--- config.mk ---
export PLATFORM = ihp-sg13g2
export DESIGN_NAME = vram_port_arbiter
export DESIGN_NICKNAME = d
export VERILOG_FILES = /design/src/rtl/vram_port_arbiter.sv
export SDC_FILE = /design/constraint.sdc
export NUM_CORES = 1
export LEC_CHECK = 0
export ABC_AREA = 1
export BUFFER_PORTS_ARGS = -buffer_cell sg13g2_buf_2
export CAP_MARGIN = 25
export CORE_MARGIN = 20
export CORE_UTILIZATION = 40
export DETAILED_ROUTE_END_ITERATION = 7
export PLACE_DENSITY = 0.76
export REMOVE_ABC_BUFFERS = 1
export SLEW_MARGIN = 10
export SYNTH_ARGS = -nofsm -noshare
export SYNTH_HDL_FRONTEND = slang
export SYNTH_SLANG_ARGS = --single-unit
--- constraint.sdc ---
create_clock -name video_clk -period 1.3 [get_ports video_clk]
set_input_delay 0.195 -clock video_clk [delete_from_list [all_inputs] [get_ports video_clk]]
set_output_delay 0.195 -clock video_clk [all_outputs]
set_load 0.005 [all_outputs]
--- src/rtl/vram_port_arbiter.sv ---
// vram_port_arbiter: round-robin arbiter sharing video_memory port A among
// NUM_REQ requesters, with a read-modify-write lock and tagged read return.
// Optional per-requester wait statistics are built when VRAM_ARB_STATS_EN is defined.
module vram_port_arbiter #(
    parameter int unsigned NUM_REQ = 3,
    parameter int unsigned ADDR_W  = 17,
    parameter int unsigned DATA_W  = 8,
    parameter int unsigned RD_LAT  = 1
) (
    input  logic                       video_clk,
    input  logic                       reset_n,
    input  logic [NUM_REQ-1:0]         req,
    input  logic [NUM_REQ-1:0]         lock,
    input  logic [NUM_REQ-1:0]         we,
    input  logic [NUM_REQ*ADDR_W-1:0]  addr,
    input  logic [NUM_REQ*DATA_W-1:0]  wdata,
    output logic [NUM_REQ-1:0]         gnt,
    output logic [NUM_REQ-1:0]         rvalid,
    output logic [DATA_W-1:0]          rdata,
    output logic [ADDR_W-1:0]          mem_addr,
    output logic [DATA_W-1:0]          mem_din,
    output logic                       mem_we,
    input  logic [DATA_W-1:0]          mem_dout
`ifdef VRAM_ARB_STATS_EN
    ,
    output logic [NUM_REQ*16-1:0]      wait_cnt,
    input  logic                       stats_clr
`endif
);

    localparam int unsigned PTR_W = $clog2(NUM_REQ);
    localparam int unsigned CNT_W = 16;

    typedef enum logic {
        ST_ARB,
        ST_LOCKED
    } state_e;

    state_e               state_q;
    logic [PTR_W-1:0]     ptr_q;
    logic [PTR_W-1:0]     owner_q;
    logic [ADDR_W-1:0]    mem_addr_q;
    logic [DATA_W-1:0]    mem_din_q;
    logic                 mem_we_q;
    // Read-tag pipeline: one-hot requester id, all-zero means no read in that slot
    logic [NUM_REQ-1:0]   tag_q [RD_LAT+1];

    logic                 grant_v;
    logic [PTR_W-1:0]     grant_idx;
    logic [PTR_W-1:0]     cand;
    logic [NUM_REQ-1:0]   gnt_c;
    logic [ADDR_W-1:0]    sel_addr;
    logic [DATA_W-1:0]    sel_wdata;
    logic                 sel_we;
    logic                 sel_lock;
    logic [PTR_W-1:0]     ptr_nxt;

    // Winner selection: owner only while locked, else first request from the pointer upward
    always_comb begin
        grant_v   = 1'b0;
        grant_idx = '0;
        cand      = '0;
        if (state_q == ST_LOCKED) begin
            grant_v   = req[owner_q];
            grant_idx = owner_q;
        end else begin
            for (int unsigned k = 0; k < NUM_REQ; k++) begin
                cand = PTR_W'((32'(ptr_q) + k) % NUM_REQ);
                if (!grant_v && req[cand]) begin
                    grant_v   = 1'b1;
                    grant_idx = cand;
                end
            end
        end
    end

    // Grant vector and field mux for the selected requester
    always_comb begin
        gnt_c     = '0;
        sel_addr  = '0;
        sel_wdata = '0;
        sel_we    = 1'b0;
        sel_lock  = 1'b0;
        for (int unsigned i = 0; i < NUM_REQ; i++) begin
            if (grant_v && (PTR_W'(i) == grant_idx)) begin
                gnt_c[i]  = 1'b1;
                sel_addr  = addr[i*ADDR_W +: ADDR_W];
                sel_wdata = wdata[i*DATA_W +: DATA_W];
                sel_we    = we[i];
                sel_lock  = lock[i];
            end
        end
        ptr_nxt = PTR_W'((32'(grant_idx) + 32'd1) % NUM_REQ);
    end

    // Arbiter state, pointer, memory port registers and read-tag pipeline
    always_ff @(posedge video_clk or negedge reset_n) begin
        if (!reset_n) begin
            state_q    <= ST_ARB;
            ptr_q      <= '0;
            owner_q    <= '0;
            mem_addr_q <= '0;
            mem_din_q  <= '0;
            mem_we_q   <= 1'b0;
            for (int unsigned i = 0; i <= RD_LAT; i++) begin
                tag_q[i] <= '0;
            end
        end else begin
            mem_we_q <= grant_v && sel_we;
            if (grant_v) begin
                mem_addr_q <= sel_addr;
                mem_din_q  <= sel_wdata;
            end
            tag_q[0] <= (grant_v && !sel_we) ? gnt_c : '0;
            for (int unsigned i = 1; i <= RD_LAT; i++) begin
                tag_q[i] <= tag_q[i-1];
            end
            case (state_q)
                ST_ARB: begin
                    if (grant_v) begin
                        ptr_q <= ptr_nxt;
                        if (sel_lock) begin
                            state_q <= ST_LOCKED;
                            owner_q <= grant_idx;
                        end
                    end
                end
                ST_LOCKED: begin
                    if (!lock[owner_q]) begin
                        state_q <= ST_ARB;
                    end
                end
                default: state_q <= ST_ARB;
            endcase
        end
    end

    // Grant is combinational but forced low while reset is asserted
    assign gnt      = reset_n ? gnt_c : '0;
    assign rvalid   = tag_q[RD_LAT];
    assign rdata    = mem_dout;
    assign mem_addr = mem_addr_q;
    assign mem_din  = mem_din_q;
    assign mem_we   = mem_we_q;

`ifdef VRAM_ARB_STATS_EN
    logic [NUM_REQ*CNT_W-1:0] wait_cnt_q;

    // Saturating per-requester wait counters; clear wins over increment
    always_ff @(posedge video_clk or negedge reset_n) begin
        if (!reset_n) begin
            wait_cnt_q <= '0;
        end else begin
            for (int unsigned i = 0; i < NUM_REQ; i++) begin
                if (stats_clr) begin
                    wait_cnt_q[i*CNT_W +: CNT_W] <= '0;
                end else if (req[i] && !gnt_c[i] && (wait_cnt_q[i*CNT_W +: CNT_W] != {CNT_W{1'b1}})) begin
                    wait_cnt_q[i*CNT_W +: CNT_W] <= wait_cnt_q[i*CNT_W +: CNT_W] + CNT_W'(1);
                end
            end
        end
    end

    assign wait_cnt = wait_cnt_q;
`endif

endmodule

--- ihp-sg13g2_excerpts/config.mk ---
# From ihp-sg13g2/config.mk (excerpt)
# A value set with ?= is a default, which the design's own settings replace.
export DONT_USE_CELLS += \
sg13g2_lgcp_1 \
sg13g2_sighold \
sg13g2_slgcp_1 \
sg13g2_dfrbp_2
export IO_PLACER_V ?= Metal2
export IO_PLACER_H ?= Metal3
export CORE_MARGIN ?= 17.5
export PLACE_DENSITY ?= 0.65
export MIN_ROUTING_LAYER    ?= Metal2
export MAX_ROUTING_LAYER    ?= Metal5
--- ihp-sg13g2_excerpts/tech.lef ---
# From ihp-sg13g2/lef/sg13g2_tech.lef (excerpt)
LAYER Metal1
  TYPE ROUTING ;
  DIRECTION HORIZONTAL ;
  PITCH 0.42 ;
  WIDTH 0.16 ;
END Metal1
LAYER Metal2
  TYPE ROUTING ;
  DIRECTION VERTICAL ;
  PITCH 0.48 ;
  WIDTH 0.20 ;
END Metal2
LAYER Metal3
  TYPE ROUTING ;
  DIRECTION HORIZONTAL ;
  PITCH 0.42 ;
  WIDTH 0.20 ;
END Metal3
LAYER Metal4
  TYPE ROUTING ;
  DIRECTION VERTICAL ;
  PITCH 0.48 ;
  WIDTH 0.20 ;
END Metal4
LAYER Metal5
  TYPE ROUTING ;
  DIRECTION HORIZONTAL ;
  PITCH 0.42 ;
  WIDTH 0.20 ;
END Metal5
# From ihp-sg13g2/lef/sg13g2_stdcell.lef (excerpt)
SITE CoreSite
  CLASS CORE ;
  SIZE 0.48 BY 3.78 ;
END CoreSite
--- ihp-sg13g2_excerpts/setRC.tcl ---
# From ihp-sg13g2/setRC.tcl (excerpt)
# kohm/um and pF/um, for estimates until the routed wires are extracted.
set_layer_rc -layer Metal2 -resistance 2.53519E-03 -capacitance 1.69121E-04
set_layer_rc -layer Metal3 -resistance 1.54329E-03 -capacitance 1.82832E-04
set_layer_rc -layer Metal4 -resistance 6.31424E-04 -capacitance 1.66454E-04
set_layer_rc -layer Metal5 -resistance 6.84051E-04 -capacitance 8.57431E-05
set_wire_rc -signal -resistance 2.07259E-03 -capacitance 1.73072E-04
set_wire_rc -clock -resistance 2.48603E-03 -capacitance 1.44812E-04
--- ihp-sg13g2_excerpts/cells.lib ---
/* Parts of the Liberty data used for synthesis and timing (excerpt, values as in the source).
   Cells: for some kinds of gate, the type with the most instances after synthesis of run 1. It also
   covers part of the worst setup path after synthesis of run 1. Some of that path's arcs have their
   delay table, in full. Other cells, attributes and tables are omitted. */
/* ihp-sg13g2/lib/sg13g2_stdcell_typ_1p20V_25C.lib */
library (sg13g2_stdcell_typ_1p20V_25C) {
  delay_model : table_lookup;
  capacitive_load_unit (1,pf);
  leakage_power_unit : "1pW";
  time_unit : "1ns";
  voltage_unit : "1V";
  nom_temperature : 25;
  nom_voltage : 1.2;
  operating_conditions (sg13g2_stdcell_typ_1p20V_25C) {
    process : 1;
    temperature : 25;
    voltage : 1.2;
  }
  lu_table_template (TIMING_DELAY_7x7ds1) {
    variable_1 : input_net_transition;
    variable_2 : total_output_net_capacitance;
  }
  cell (sg13g2_a22oi_1) {
    area : 10.8486;
    cell_leakage_power : 138.865;
    pin (Y) {
      direction : "output";
      function : "!((A1*A2)+(B1*B2))";
    }
    pin (A1) {
      direction : "input";
      capacitance : 0.00310361;
    }
    pin (A2) {
      direction : "input";
      capacitance : 0.00309569;
    }
    pin (B1) {
      direction : "input";
      capacitance : 0.00303787;
    }
    pin (B2) {
      direction : "input";
      capacitance : 0.00301539;
    }
  }
  cell (sg13g2_buf_1) {
    area : 7.2576;
    cell_leakage_power : 110.317;
    pin (X) {
      direction : "output";
      function : "A";
    }
    pin (A) {
      direction : "input";
      capacitance : 0.00226339;
    }
  }
  cell (sg13g2_dfrbpq_1) {
    area : 48.9888;
    cell_leakage_power : 510.516;
    pin (Q) {
      direction : "output";
      function : "IQ";
    }
    pin (CLK) {
      direction : "input";
      capacitance : 0.00276968;
    }
    pin (D) {
      direction : "input";
      capacitance : 0.00141962;
    }
    pin (RESET_B) {
      direction : "input";
      capacitance : 0.00508666;
    }
    ff (IQ,IQN) {
      clear : "RESET_B'";
      clocked_on : "CLK";
      next_state : "D";
    }
  }
  cell (sg13g2_inv_2) {
    area : 7.2576;
    pin (Y) {
      direction : "output";
      function : "!(A)";
      timing () {
        related_pin : "A";
        timing_sense : negative_unate;
        timing_type : combinational;
        cell_fall (TIMING_DELAY_7x7ds1) {
          index_1 ("0.0186, 0.0966, 0.174, 0.3294, 0.6408, 1.263, 2.5074");
          index_2 ("0.001, 0.0468, 0.078, 0.1296, 0.216, 0.36, 0.6");
          values ( \
            "0.0173028, 0.0716669, 0.106156, 0.163123, 0.258475, 0.417396, 0.68226", \
            "0.0342181, 0.117249, 0.15504, 0.213225, 0.308645, 0.46743, 0.732307", \
            "0.0429622, 0.15119, 0.195612, 0.259395, 0.357625, 0.516723, 0.781222", \
            "0.0539328, 0.201876, 0.259013, 0.336465, 0.4471, 0.613105, 0.878538", \
            "0.0687964, 0.27678, 0.354385, 0.456963, 0.594909, 0.787725, 1.07158", \
            "0.0883517, 0.380479, 0.491683, 0.632519, 0.819937, 1.06572, 1.40555", \
            "0.113438, 0.515765, 0.676644, 0.88139, 1.14059, 1.48104, 1.92428" \
          );
        }
      }
    }
    pin (A) {
      direction : "input";
      capacitance : 0.00567488;
    }
  }
  cell (sg13g2_nand2_1) {
    area : 7.2576;
    cell_leakage_power : 81.2456;
    pin (Y) {
      direction : "output";
      function : "!(A*B)";
    }
    pin (A) {
      direction : "input";
      capacitance : 0.00288593;
    }
    pin (B) {
      direction : "input";
      capacitance : 0.00297812;
    }
  }
  cell (sg13g2_nor2_1) {
    area : 7.2576;
    cell_leakage_power : 82.9235;
    pin (Y) {
      direction : "output";
      function : "!(A+B)";
    }
    pin (A) {
      direction : "input";
      capacitance : 0.00304068;
    }
    pin (B) {
      direction : "input";
      capacitance : 0.00291906;
    }
  }
  cell (sg13g2_nor2_2) {
    area : 10.8864;
    pin (Y) {
      direction : "output";
      function : "!(A+B)";
      timing () {
        related_pin : "A";
        timing_sense : negative_unate;
        timing_type : combinational;
        cell_rise (TIMING_DELAY_7x7ds1) {
          index_1 ("0.0186, 0.0966, 0.174, 0.3294, 0.6408, 1.263, 2.5074");
          index_2 ("0.001, 0.0234, 0.039, 0.0648, 0.108, 0.18, 0.3");
          values ( \
            "0.0393946, 0.106203, 0.15156, 0.226241, 0.351065, 0.55913, 0.905332", \
            "0.0627281, 0.136898, 0.183051, 0.258155, 0.383367, 0.591488, 0.938075", \
            "0.0745904, 0.16073, 0.209575, 0.286174, 0.411712, 0.620061, 0.966714", \
            "0.0886413, 0.198483, 0.254663, 0.338018, 0.468399, 0.678387, 1.02547", \
            "0.103554, 0.253653, 0.325128, 0.424193, 0.570256, 0.792368, 1.14477", \
            "0.12346, 0.326083, 0.422011, 0.551189, 0.728166, 0.984079, 1.36435", \
            "0.151259, 0.4223, 0.551574, 0.725507, 0.961217, 1.27751, 1.72753" \
          );
        }
      }
    }
    pin (A) {
      direction : "input";
      capacitance : 0.00580332;
    }
    pin (B) {
      direction : "input";
      capacitance : 0.00560432;
    }
  }
}
== Cells and area after synthesis of run 1, for the excerpt's cell types ==
Cells by type
  nand2_1: number 99, area 718.5 µm²
  dfrbpq_1: number 37, area 1812.6 µm²
  a22oi_1: number 14, area 151.9 µm²
  buf_1: number 13, area 94.3 µm²
  nor2_1: number 10, area 72.6 µm²
  inv_2: number 7, area 50.8 µm²
  nor2_2: number 4, area 43.5 µm²
  other types (14): number 71, area 713.1 µm²
  all cells: number 255, area 3657.3 µm²

== Slew, load and delay along the worst setup path after synthesis of run 1 ==
OpenSTA, ideal clock, no wires.
Start of the path
  kind: register to output
  clock arrival at the launching flip-flop: 0.0000 ns
Arcs
  dfrbpq_1: timing arc CLK -> Q, transitions rise -> fall, input transition 0.0000 ns, fanout 5, load 0.0200 pF, cell delay 0.1918 ns
  xnor2_1: timing arc A -> Y, transitions fall -> fall, input transition 0.0690 ns, fanout 4, load 0.0114 pF, cell delay 0.1393 ns
  nand2_1: timing arc A -> Y, transitions fall -> rise, input transition 0.0901 ns, fanout 2, load 0.0058 pF, cell delay 0.0601 ns
  nand3_1: timing arc A -> Y, transitions rise -> fall, input transition 0.0477 ns, fanout 1, load 0.0055 pF, cell delay 0.0814 ns
  nor2_2: timing arc B -> Y, transitions fall -> rise, input transition 0.0737 ns, fanout 2, load 0.0058 pF, cell delay 0.0623 ns
  nand3_1: timing arc A -> Y, transitions rise -> fall, input transition 0.0519 ns, fanout 1, load 0.0059 pF, cell delay 0.0855 ns
  a21oi_2: timing arc A1 -> Y, transitions fall -> rise, input transition 0.0845 ns, fanout 5, load 0.0235 pF, cell delay 0.1334 ns
  inv_2: timing arc A -> Y, transitions rise -> fall, input transition 0.1242 ns, fanout 3, load 0.0119 pF, cell delay 0.0592 ns
  nor2_2: timing arc A -> Y, transitions fall -> rise, input transition 0.0417 ns, fanout 9, load 0.0384 pF, cell delay 0.1590 ns
  buf_8: timing arc A -> X, transitions rise -> rise, input transition 0.1743 ns, fanout 10, load 0.0324 pF, cell delay 0.1312 ns
  inv_2: timing arc A -> Y, transitions rise -> fall, input transition 0.0366 ns, fanout 2, load 0.0059 pF, cell delay 0.0277 ns
  nor2_1: timing arc B -> Y, transitions fall -> rise, input transition 0.0185 ns, fanout 1, load 0.0050 pF, cell delay 0.0591 ns
At the end point
  arrival time: 1.1900 ns
  required time: 1.1050 ns
  slack: -0.0850 ns

==> reports/results.env, run 1 <==
CLOCKROOTBUFFER='sg13g2_buf_4'
DIE_W_UM=136
TRITONCTS='done'
IR_DROP_uV=12300
PLACEMENT.CELL_AREA_SQ_UM=5030
HOLD_VIOLATIONS=0
SYN2LAYOUT_AREA_GROWTH_PCT=51.7
SYNTHESIS.YOSYS.WARNINGS=1
TOTALWIRELENGTH_MM=10.7
SETUP_VIOL=37
COMMONEST_NON_FILL_NON_TAP_CELLS_IN_THE_LAYOUT='sg13g2_buf_2, sg13g2_nand2_1, sg13g2_buf_1'
LEAKAGE_uW=0.230
GRT_ANTENNA_BEFORE_REPAIR=0
SYNTH_FF_TYPE='sg13g2_dfrbpq_1'
SETUP.WORST_PATH.END_CLASS='output pin'
CPMAXSTAGEDELAYCELL='sg13g2_dfrbpq_2'
CLOCK.FMAX_GHz=0.612
DETAIL-ROUTE-ANTENNA-NETS=0
STATUS='finished with violations'
LARGEST_NET_DEGREE_AT_THE_START_OF_GLOBAL_ROUTING=9
ANTENNA-DIODE-COUNT=0
TAPCELL.INSERTED=0
GRT_UTIL_ALL_LAYERS=0.0787
PATH_BUF_INV=3
GLOBALROUTEOVERFLOWTOTAL=0
FLOORPLAN.DIE.HEIGHT_UM=136
YOSYS.AREA_SHARE.SIMPLE=0.356
DETAILED_PLACE_HPWL_MM=8.45
VIAS=2295
POST_SYNTHESIS_XOR_XNOR_AREA_FRACTION=0.00397
SETUP_TOTAL_NEGATIVE_SLACK_NS=-10.00
COMPOUND_GATE_PORTION_OF_THE_SYNTHESIZED_AREA=0.0604
RSZ0062_AT_GRT='true'
SEQ_AREA_SQ_UM=1810
NUMBER_OF_CELLS_IN_THE_FINISHED_LAYOUT_APART_FROM_FILLERS=431
CP.REQUIRED_NS=1.11
FILLERS=481
GRT_FIRST_PASS_WIRELENGTH_MM=15.6
PATH_COMMON_CELL='sg13g2_nand2_2'
DRT_DRC_VIOLATIONS_LEFT=0
FINALWORSTPATHREQUIREDPERIOD_NS=1.63
CRITPATHKIND='reg -> out'
FLOORPLAN.INITIALDENSITY=0.424
LATER_PIN_CLOCK_LATENCY_IN_THE_SKEW_REPORT_NS=0.22
SYNTHESIZED_AREA_PER_CELL_SQ_UM=14.3
CP_SLOWEST_STAGE_DELAY_NS=0.22
CTS_HOLD_REPAIR.BUFFERS=0
MULTI_INPUT_AREA_SQ_UM=1640
AVGVIACOUNTPERCELL=5.32
YOSYSSEQAREASHARE=0.496
DRV_FANOUT=0
POSTSYNTHCELLCOUNT=255
COUNT_OF_BOUNDARY_I_O_PINS=134
CLK_PIN_SLEW_NS=0.04
ROUTABILITY_DRIVEN_PLACEMENT_CONGESTION_RATIO=0.565
YOSYS_REGISTER_BITS=37
CPLARGESTDELAYFAMILY='simple AND/OR/NAND/NOR gates'
SYNTHESIS.AREA_SQ_UM=3660
PLACED_CELLS_INCL_TAPS=403
SYNTHDISTINCTLIBCELLS=21
POST_ROUTE_CELLS_DRIVE_ABOVE_1_SHARE=0.439
POSTLAYOUTSETUPSLACKWORST_NS=-0.333
FIN_AREA_SQ_UM=5550
GRT_PASS1_VIAS=2383
CTS_INSERTED_BUFFERS=9
MOST_COMMON_CELL_AFTER_LAYOUT_FILL_AND_TAPS_ASIDE='sg13g2_buf_2'
CP_CELL_SEQUENCE='xnor2_1 -> buf_1 -> nand2_1 -> nand3_1 -> nand3_1 -> nand2_2 -> nand2_2 -> nor2_2 -> nand2_2 -> buf_2 -> nor2_2 -> buf_2'
TIMING.FINAL.CRIT_SHARE=1.26
SYNTH_COMB_AREA_LEADER='simple AND/OR/NAND/NOR gates'
CRITPATHMAXFANOUT=4
FINAL_CORE_UTILIZATION=0.644
MAXSLEWVIOLCOUNT=0
FINAL.SETUP_SKEW_NS=0.00592
VIOLATIONS='negative setup slack'
CLOCK_TREE.BUFFER_DEPTH=2
STD_CELL_ROWS=24
HOLD_CLASS='in -> reg'
IO_BUFFER_COUNT=117
TRITONCTS_NUM_SINKS=37
TIMING.MAX_CAP.VIOLATIONS=0
DRT_PRE_ANTENNA_ITERS=4
SORT_OF_ELEMENT_AT_THE_START_OF_THE_CRITICAL_PATH='register'
POWER.DENSITY_nW_PER_UM2=1160
POST_DRT_WL_PER_CELL_UM=24.9
YOSYS-MUX-AREA-FRACTION=0
NETS=524
WORST-SLEW-PIN-TRANSITION_NS=0.181
AREA_OF_THE_CORE_REGION_SQ_UM=8620
DR.FIRST_ITER.DRC_COUNT=180
MAX_SLEW_MARGIN=0.928
CLOCK_TREE.HTREE_LEVEL_COUNT=3
CP.ARRIVAL_NS=1.44
PRECTSSETUPSLACK_NS=-0.149
DIE_AREA_SQ_UM=18400
[metal layers]
layer | share of wire | vias up | wire (um) | track usage
Metal1 | - | 1214 | - | -
Metal2 | 0.52 | 1012 | 5620 | 0.198
Metal3 | 0.44 | 69 | 4740 | 0.124
Metal4 | 0.035 | 0 | 378 | 0.00234
Metal5 | 0 | - | 0 | 0
[synth_stat cells (4+ instances only)]
library cell     instances  area [sq um]
sg13g2_nor2_2            4          43.5
sg13g2_buf_8             4          94.3
sg13g2_inv_1             9          49.0
sg13g2_buf_1            13          94.3
sg13g2_dfrbpq_1         37          1810
sg13g2_a22oi_1          14           152
sg13g2_nand4_1          14           152
sg13g2_nor2_1           10          72.6
sg13g2_inv_2             7          50.8
sg13g2_nand2_1          99           719
sg13g2_nand3_1          23           209
[stage by stage]
stage               power, uW  hold WS (ns)
floorplan                3730         0.184
finish                   6440         0.157
global route             6870         0.140
CTS                      6060         0.149
global placement         5210         0.184
detailed placement       5260         0.188
[report_power, final]
part           switching [uW]  internal (uW)
Sequential                159           2330
Combinational            1640           1790
Clock                     258            260
[logic make-up (layout without fill, tap and decap cells)]
| kind of cell | after synthesis | in the layout |
|---|---|---|
| buffers and inverters | 35 | 211 |
| XOR/XNOR | 1 | 1 |
| AO/OA/AOI/OAI | 21 | 21 |
| AND/OR/NAND/NOR | 161 | 161 |
| flip-flops | 37 | 37 |
[worst min-delay path: cells and delay by family]
kind	cells	cell delay, ns
simple gates	2	0.08
buf+inv	1	0.06
[path summary, 6_finish.rpt]
kind	start	to	slack, ns	cells after the start
max in group asynchronous	reset_n	owner_q[0]	0.72	3
min reg2reg	tag_q[5]	rvalid[2]	0.20	0
min	addr[25]	mem_addr[8]	0.16	3
max reg2reg	ptr_q[0]	mem_addr[7]	-0.32	15
max	ptr_q[0]	gnt[1]	-0.33	12
min in group asynchronous	reset_n	mem_addr[15]	0.21	1
[layout make-up]
class,count,share of cell area
timing repair buffer,183,0.332
sequential,37,0.327
multi-input combinational,183,0.296
clock buffer,9,0.0235
inverter,16,0.0186
clock inverter,3,0.00294
[state kept, by name, summed over array words and instances, names as in the netlist]
signal,cells
tag_q,3
ptr_q,2
mem_we,1
rvalid,3
mem_addr,17
state_q,1
mem_din,8
owner_q,2
[repair_timing]
action | in CTS | in global routing
setup buffers | 12 | 6
pin swaps | 11 | 25
setup endpoints to repair | 36 | 37
resized for setup | 15 | 32
No activity file was read; power rests on OpenSTA's default activity.
==> run 2: changes to the inputs <==
Settings changed: CORE_UTILIZATION 40 to 35, PLACE_DENSITY 0.76 to 0.68.
==> run 2 against run 1 <==
Effect of this change:
- the run still ends with negative setup slack unresolved
- clock skew increased by 0.00080 ns
- worst setup slack lost 0.0073 ns
- clock power is essentially flat
- via count is 1.0% higher
- first-iteration DRC count shrank 18%
- sequential power about the same
- global-route usage fell by 0.34 points
- critical path type unchanged
- largest power group unchanged
==> reports/results.env, run 2 (synthesis gave the netlist of run 1 again) <==
MULTI_INPUT_AREA_SQ_UM=1570
POST_ROUTE_CELLS_DRIVE_ABOVE_1_SHARE=0.392
PART_OF_THE_POWER_IN_THE_CLOCK_NETWORK=0.083
GRT_PASS1_VIAS=2470
GRT_UTIL_METAL3=0.117
DETAIL-ROUTE-ANTENNA-NETS=0
POWER.INTERNAL_uW=4290
HOLD_PATH.STARTPOINT='wdata[14]'
SWITCHING_SHARE=0.317
AREA_OF_THE_CORE_REGION_SQ_UM=10000
IO_BUFFER_COUNT=117
DR.FIRST_ITER.DRC_COUNT=147
LARGEST_NET_DEGREE_AT_THE_START_OF_GLOBAL_ROUTING=9
CLK_PIN_SLEW_NS=0.04
WL_METAL3_MM=4.82
PRECTSSETUPSLACK_NS=-0.202
CP.REQUIRED_NS=1.11
GRT_FIRST_PASS_WIRELENGTH_MM=16.5
POWER.SEQUENTIAL.FRACTION=0.398
FLOORPLAN.INITIALDENSITY=0.366
DIE_AREA_SQ_UM=20200
CRITPATHKIND='reg -> out'
MOST_COMMON_CELL_AFTER_LAYOUT_FILL_AND_TAPS_ASIDE='sg13g2_buf_2'
CP.ARRIVAL_NS=1.45
MAX_SLEW_MARGIN=0.915
DRT_PRE_ANTENNA_ITERS=4
HOLD_VIOLATIONS=0
SEQ_AREA_SQ_UM=1820
SORT_OF_ELEMENT_AT_THE_START_OF_THE_CRITICAL_PATH='register'
SYN2LAYOUT_AREA_GROWTH_PCT=49.6
PATH_COMMON_CELL='sg13g2_buf_2'
FINALWORSTPATHREQUIREDPERIOD_NS=1.64
IR_DROP_uV=15900
POWER.DENSITY_nW_PER_UM2=1150
POST_DRT_WL_PER_CELL_UM=24.9
STATUS='finished with violations'
TIMING.FINAL.CRIT_SHARE=1.26
DRV_FANOUT=0
SETUP.WORST_PATH.END_CLASS='output pin'
GLOBALROUTEOVERFLOWTOTAL=0
CLOCKROOTBUFFER='sg13g2_buf_4'
STD_CELL_ROWS=26
FINAL.SETUP_SKEW_NS=0.00672
GR-USAGE-METAL4=0.000936
DIE_W_UM=142
PATH_BUF_INV=4
FLOORPLAN.DIE.HEIGHT_UM=142
TOTALWIRELENGTH_MM=10.9
WORSTREG2REGSTART='ptr_q[0]'
CP_SLOWEST_STAGE_DELAY_NS=0.21
FILLERS=594
CPLARGESTDELAYFAMILY='simple AND/OR/NAND/NOR gates'
TIMING.MAX_CAP.VIOLATIONS=0
CLOCK.FMAX_GHz=0.610
HOLD_CLASS='in -> reg'
FINAL_CORE_UTILIZATION=0.547
CLOCK_TREE.BUFFER_DEPTH=2
TAPCELL.INSERTED=0
RSZ0062_AT_GRT='true'
POSTLAYOUTSETUPSLACKWORST_NS=-0.341
CLOCK_TREE.HTREE_LEVEL_COUNT=3
TRITONCTS='done'
SETUP_VIOL=37
DETAILED_PLACE_HPWL_MM=9.12
POWER.COMBINATIONAL.FRACTION=0.519
MAXSLEWVIOLCOUNT=0
VIOLATIONS='negative setup slack'
DRT_DRC_VIOLATIONS_LEFT=0
COUNT_OF_BOUNDARY_I_O_PINS=134
LATER_PIN_CLOCK_LATENCY_IN_THE_SKEW_REPORT_NS=0.22
CRITPATHMAXFANOUT=5
LARGEST_REGISTER_FF_COUNT=17
P_SWITCHING_uW=1990
CP_CELL_SEQUENCE='xnor2_1 -> nand2_1 -> buf_1 -> nand3_1 -> and3_1 -> a21oi_2 -> buf_2 -> nor2_2 -> nand2_2 -> buf_2 -> nor2_2 -> buf_2'
NETS=532
VIAS=2318
METAL4_LENGTH_UM=232
CRIT_PATH_START='ptr_q[0]'
ROUTABILITY_DRIVEN_PLACEMENT_CONGESTION_RATIO=0.593
CTS_INSERTED_BUFFERS=9
LEAKAGE_uW=0.318
COMMONEST_NON_FILL_NON_TAP_CELLS_IN_THE_LAYOUT='sg13g2_buf_2, sg13g2_nand2_1, sg13g2_buf_1'
CPMAXSTAGEDELAYCELL='sg13g2_dfrbpq_2'
GRT_USE_METAL2=0.193
POST-LAYOUT-TOTAL-POWER_uW=6270
GRT_UTIL_ALL_LAYERS=0.0753
GRT_ANTENNA_BEFORE_REPAIR=0
AVGVIACOUNTPERCELL=5.28
WIRELENGTH_METAL2_MM=5.87
WORST-SLEW-PIN-TRANSITION_NS=0.214
ANTENNA-DIODE-COUNT=0
LAYER_WITH_THE_HIGHEST_USAGE='Metal2'
TRITONCTS_NUM_SINKS=37
run 2: power by group through the flow:
stage	Clock [uW]	Sequential [uW]	Combinational [uW]
after floorplan	0	2490	1240
after global placement	0	2500	2840
after detailed placement	0	2500	2910
after CTS	540	2500	3210
after global routing	583	2530	3610
final	521	2490	3260
run 2: layer usage:
layer,up-vias,part of all wire
Metal1,1230,-
Metal4,2,0.021
Metal3,51,0.44
Metal2,1035,0.54
Metal5,-,0.0012
run 2: worst min-delay path, stage by stage:
cell,delay [ns]
sg13g2_buf_2,0.05
sg13g2_nand2_1,0.04
sg13g2_nand4_1,0.03
run 2: cell type report:
class | instances | area share
clock inverter | 3 | 0.00298
inverter | 16 | 0.0192
clock buffer | 9 | 0.0239
sequential | 37 | 0.332
multi-input combinational | 183 | 0.286
timing repair buffer | 191 | 0.336
run 2: metrics by stage:
stage	cell area, sq um	setup TNS (ns)	hold WS [ns]	std cells
floorplan	3450	-4.71	0.184	236
global placement	5140	-2.13	0.185	413
detailed placement	5140	-5.28	0.189	413
CTS	5450	-8.33	0.160	438
global route	5470	-11.99	0.157	439
finish	5470	-7.85	0.167	439
run 2: final timing paths:
path / cells after the start / slack, ns / endpoint
max: 12 / -0.34 / gnt[1]
min: 3 / 0.17 / mem_din[6]
max reg2reg: 15 / -0.29 / tag_q[3]
min reg2reg: 0 / 0.19 / rvalid[1]
max in group asynchronous: 3 / 0.70 / mem_addr[13]
min in group asynchronous: 1 / 0.18 / mem_addr[9]
run 2: timing repair:
action,in CTS,in global routing
setup endpoints to repair,36,37
setup buffers,15,2
pin swaps,15,10
gates resized for setup,16,5
hold buffers,0,0
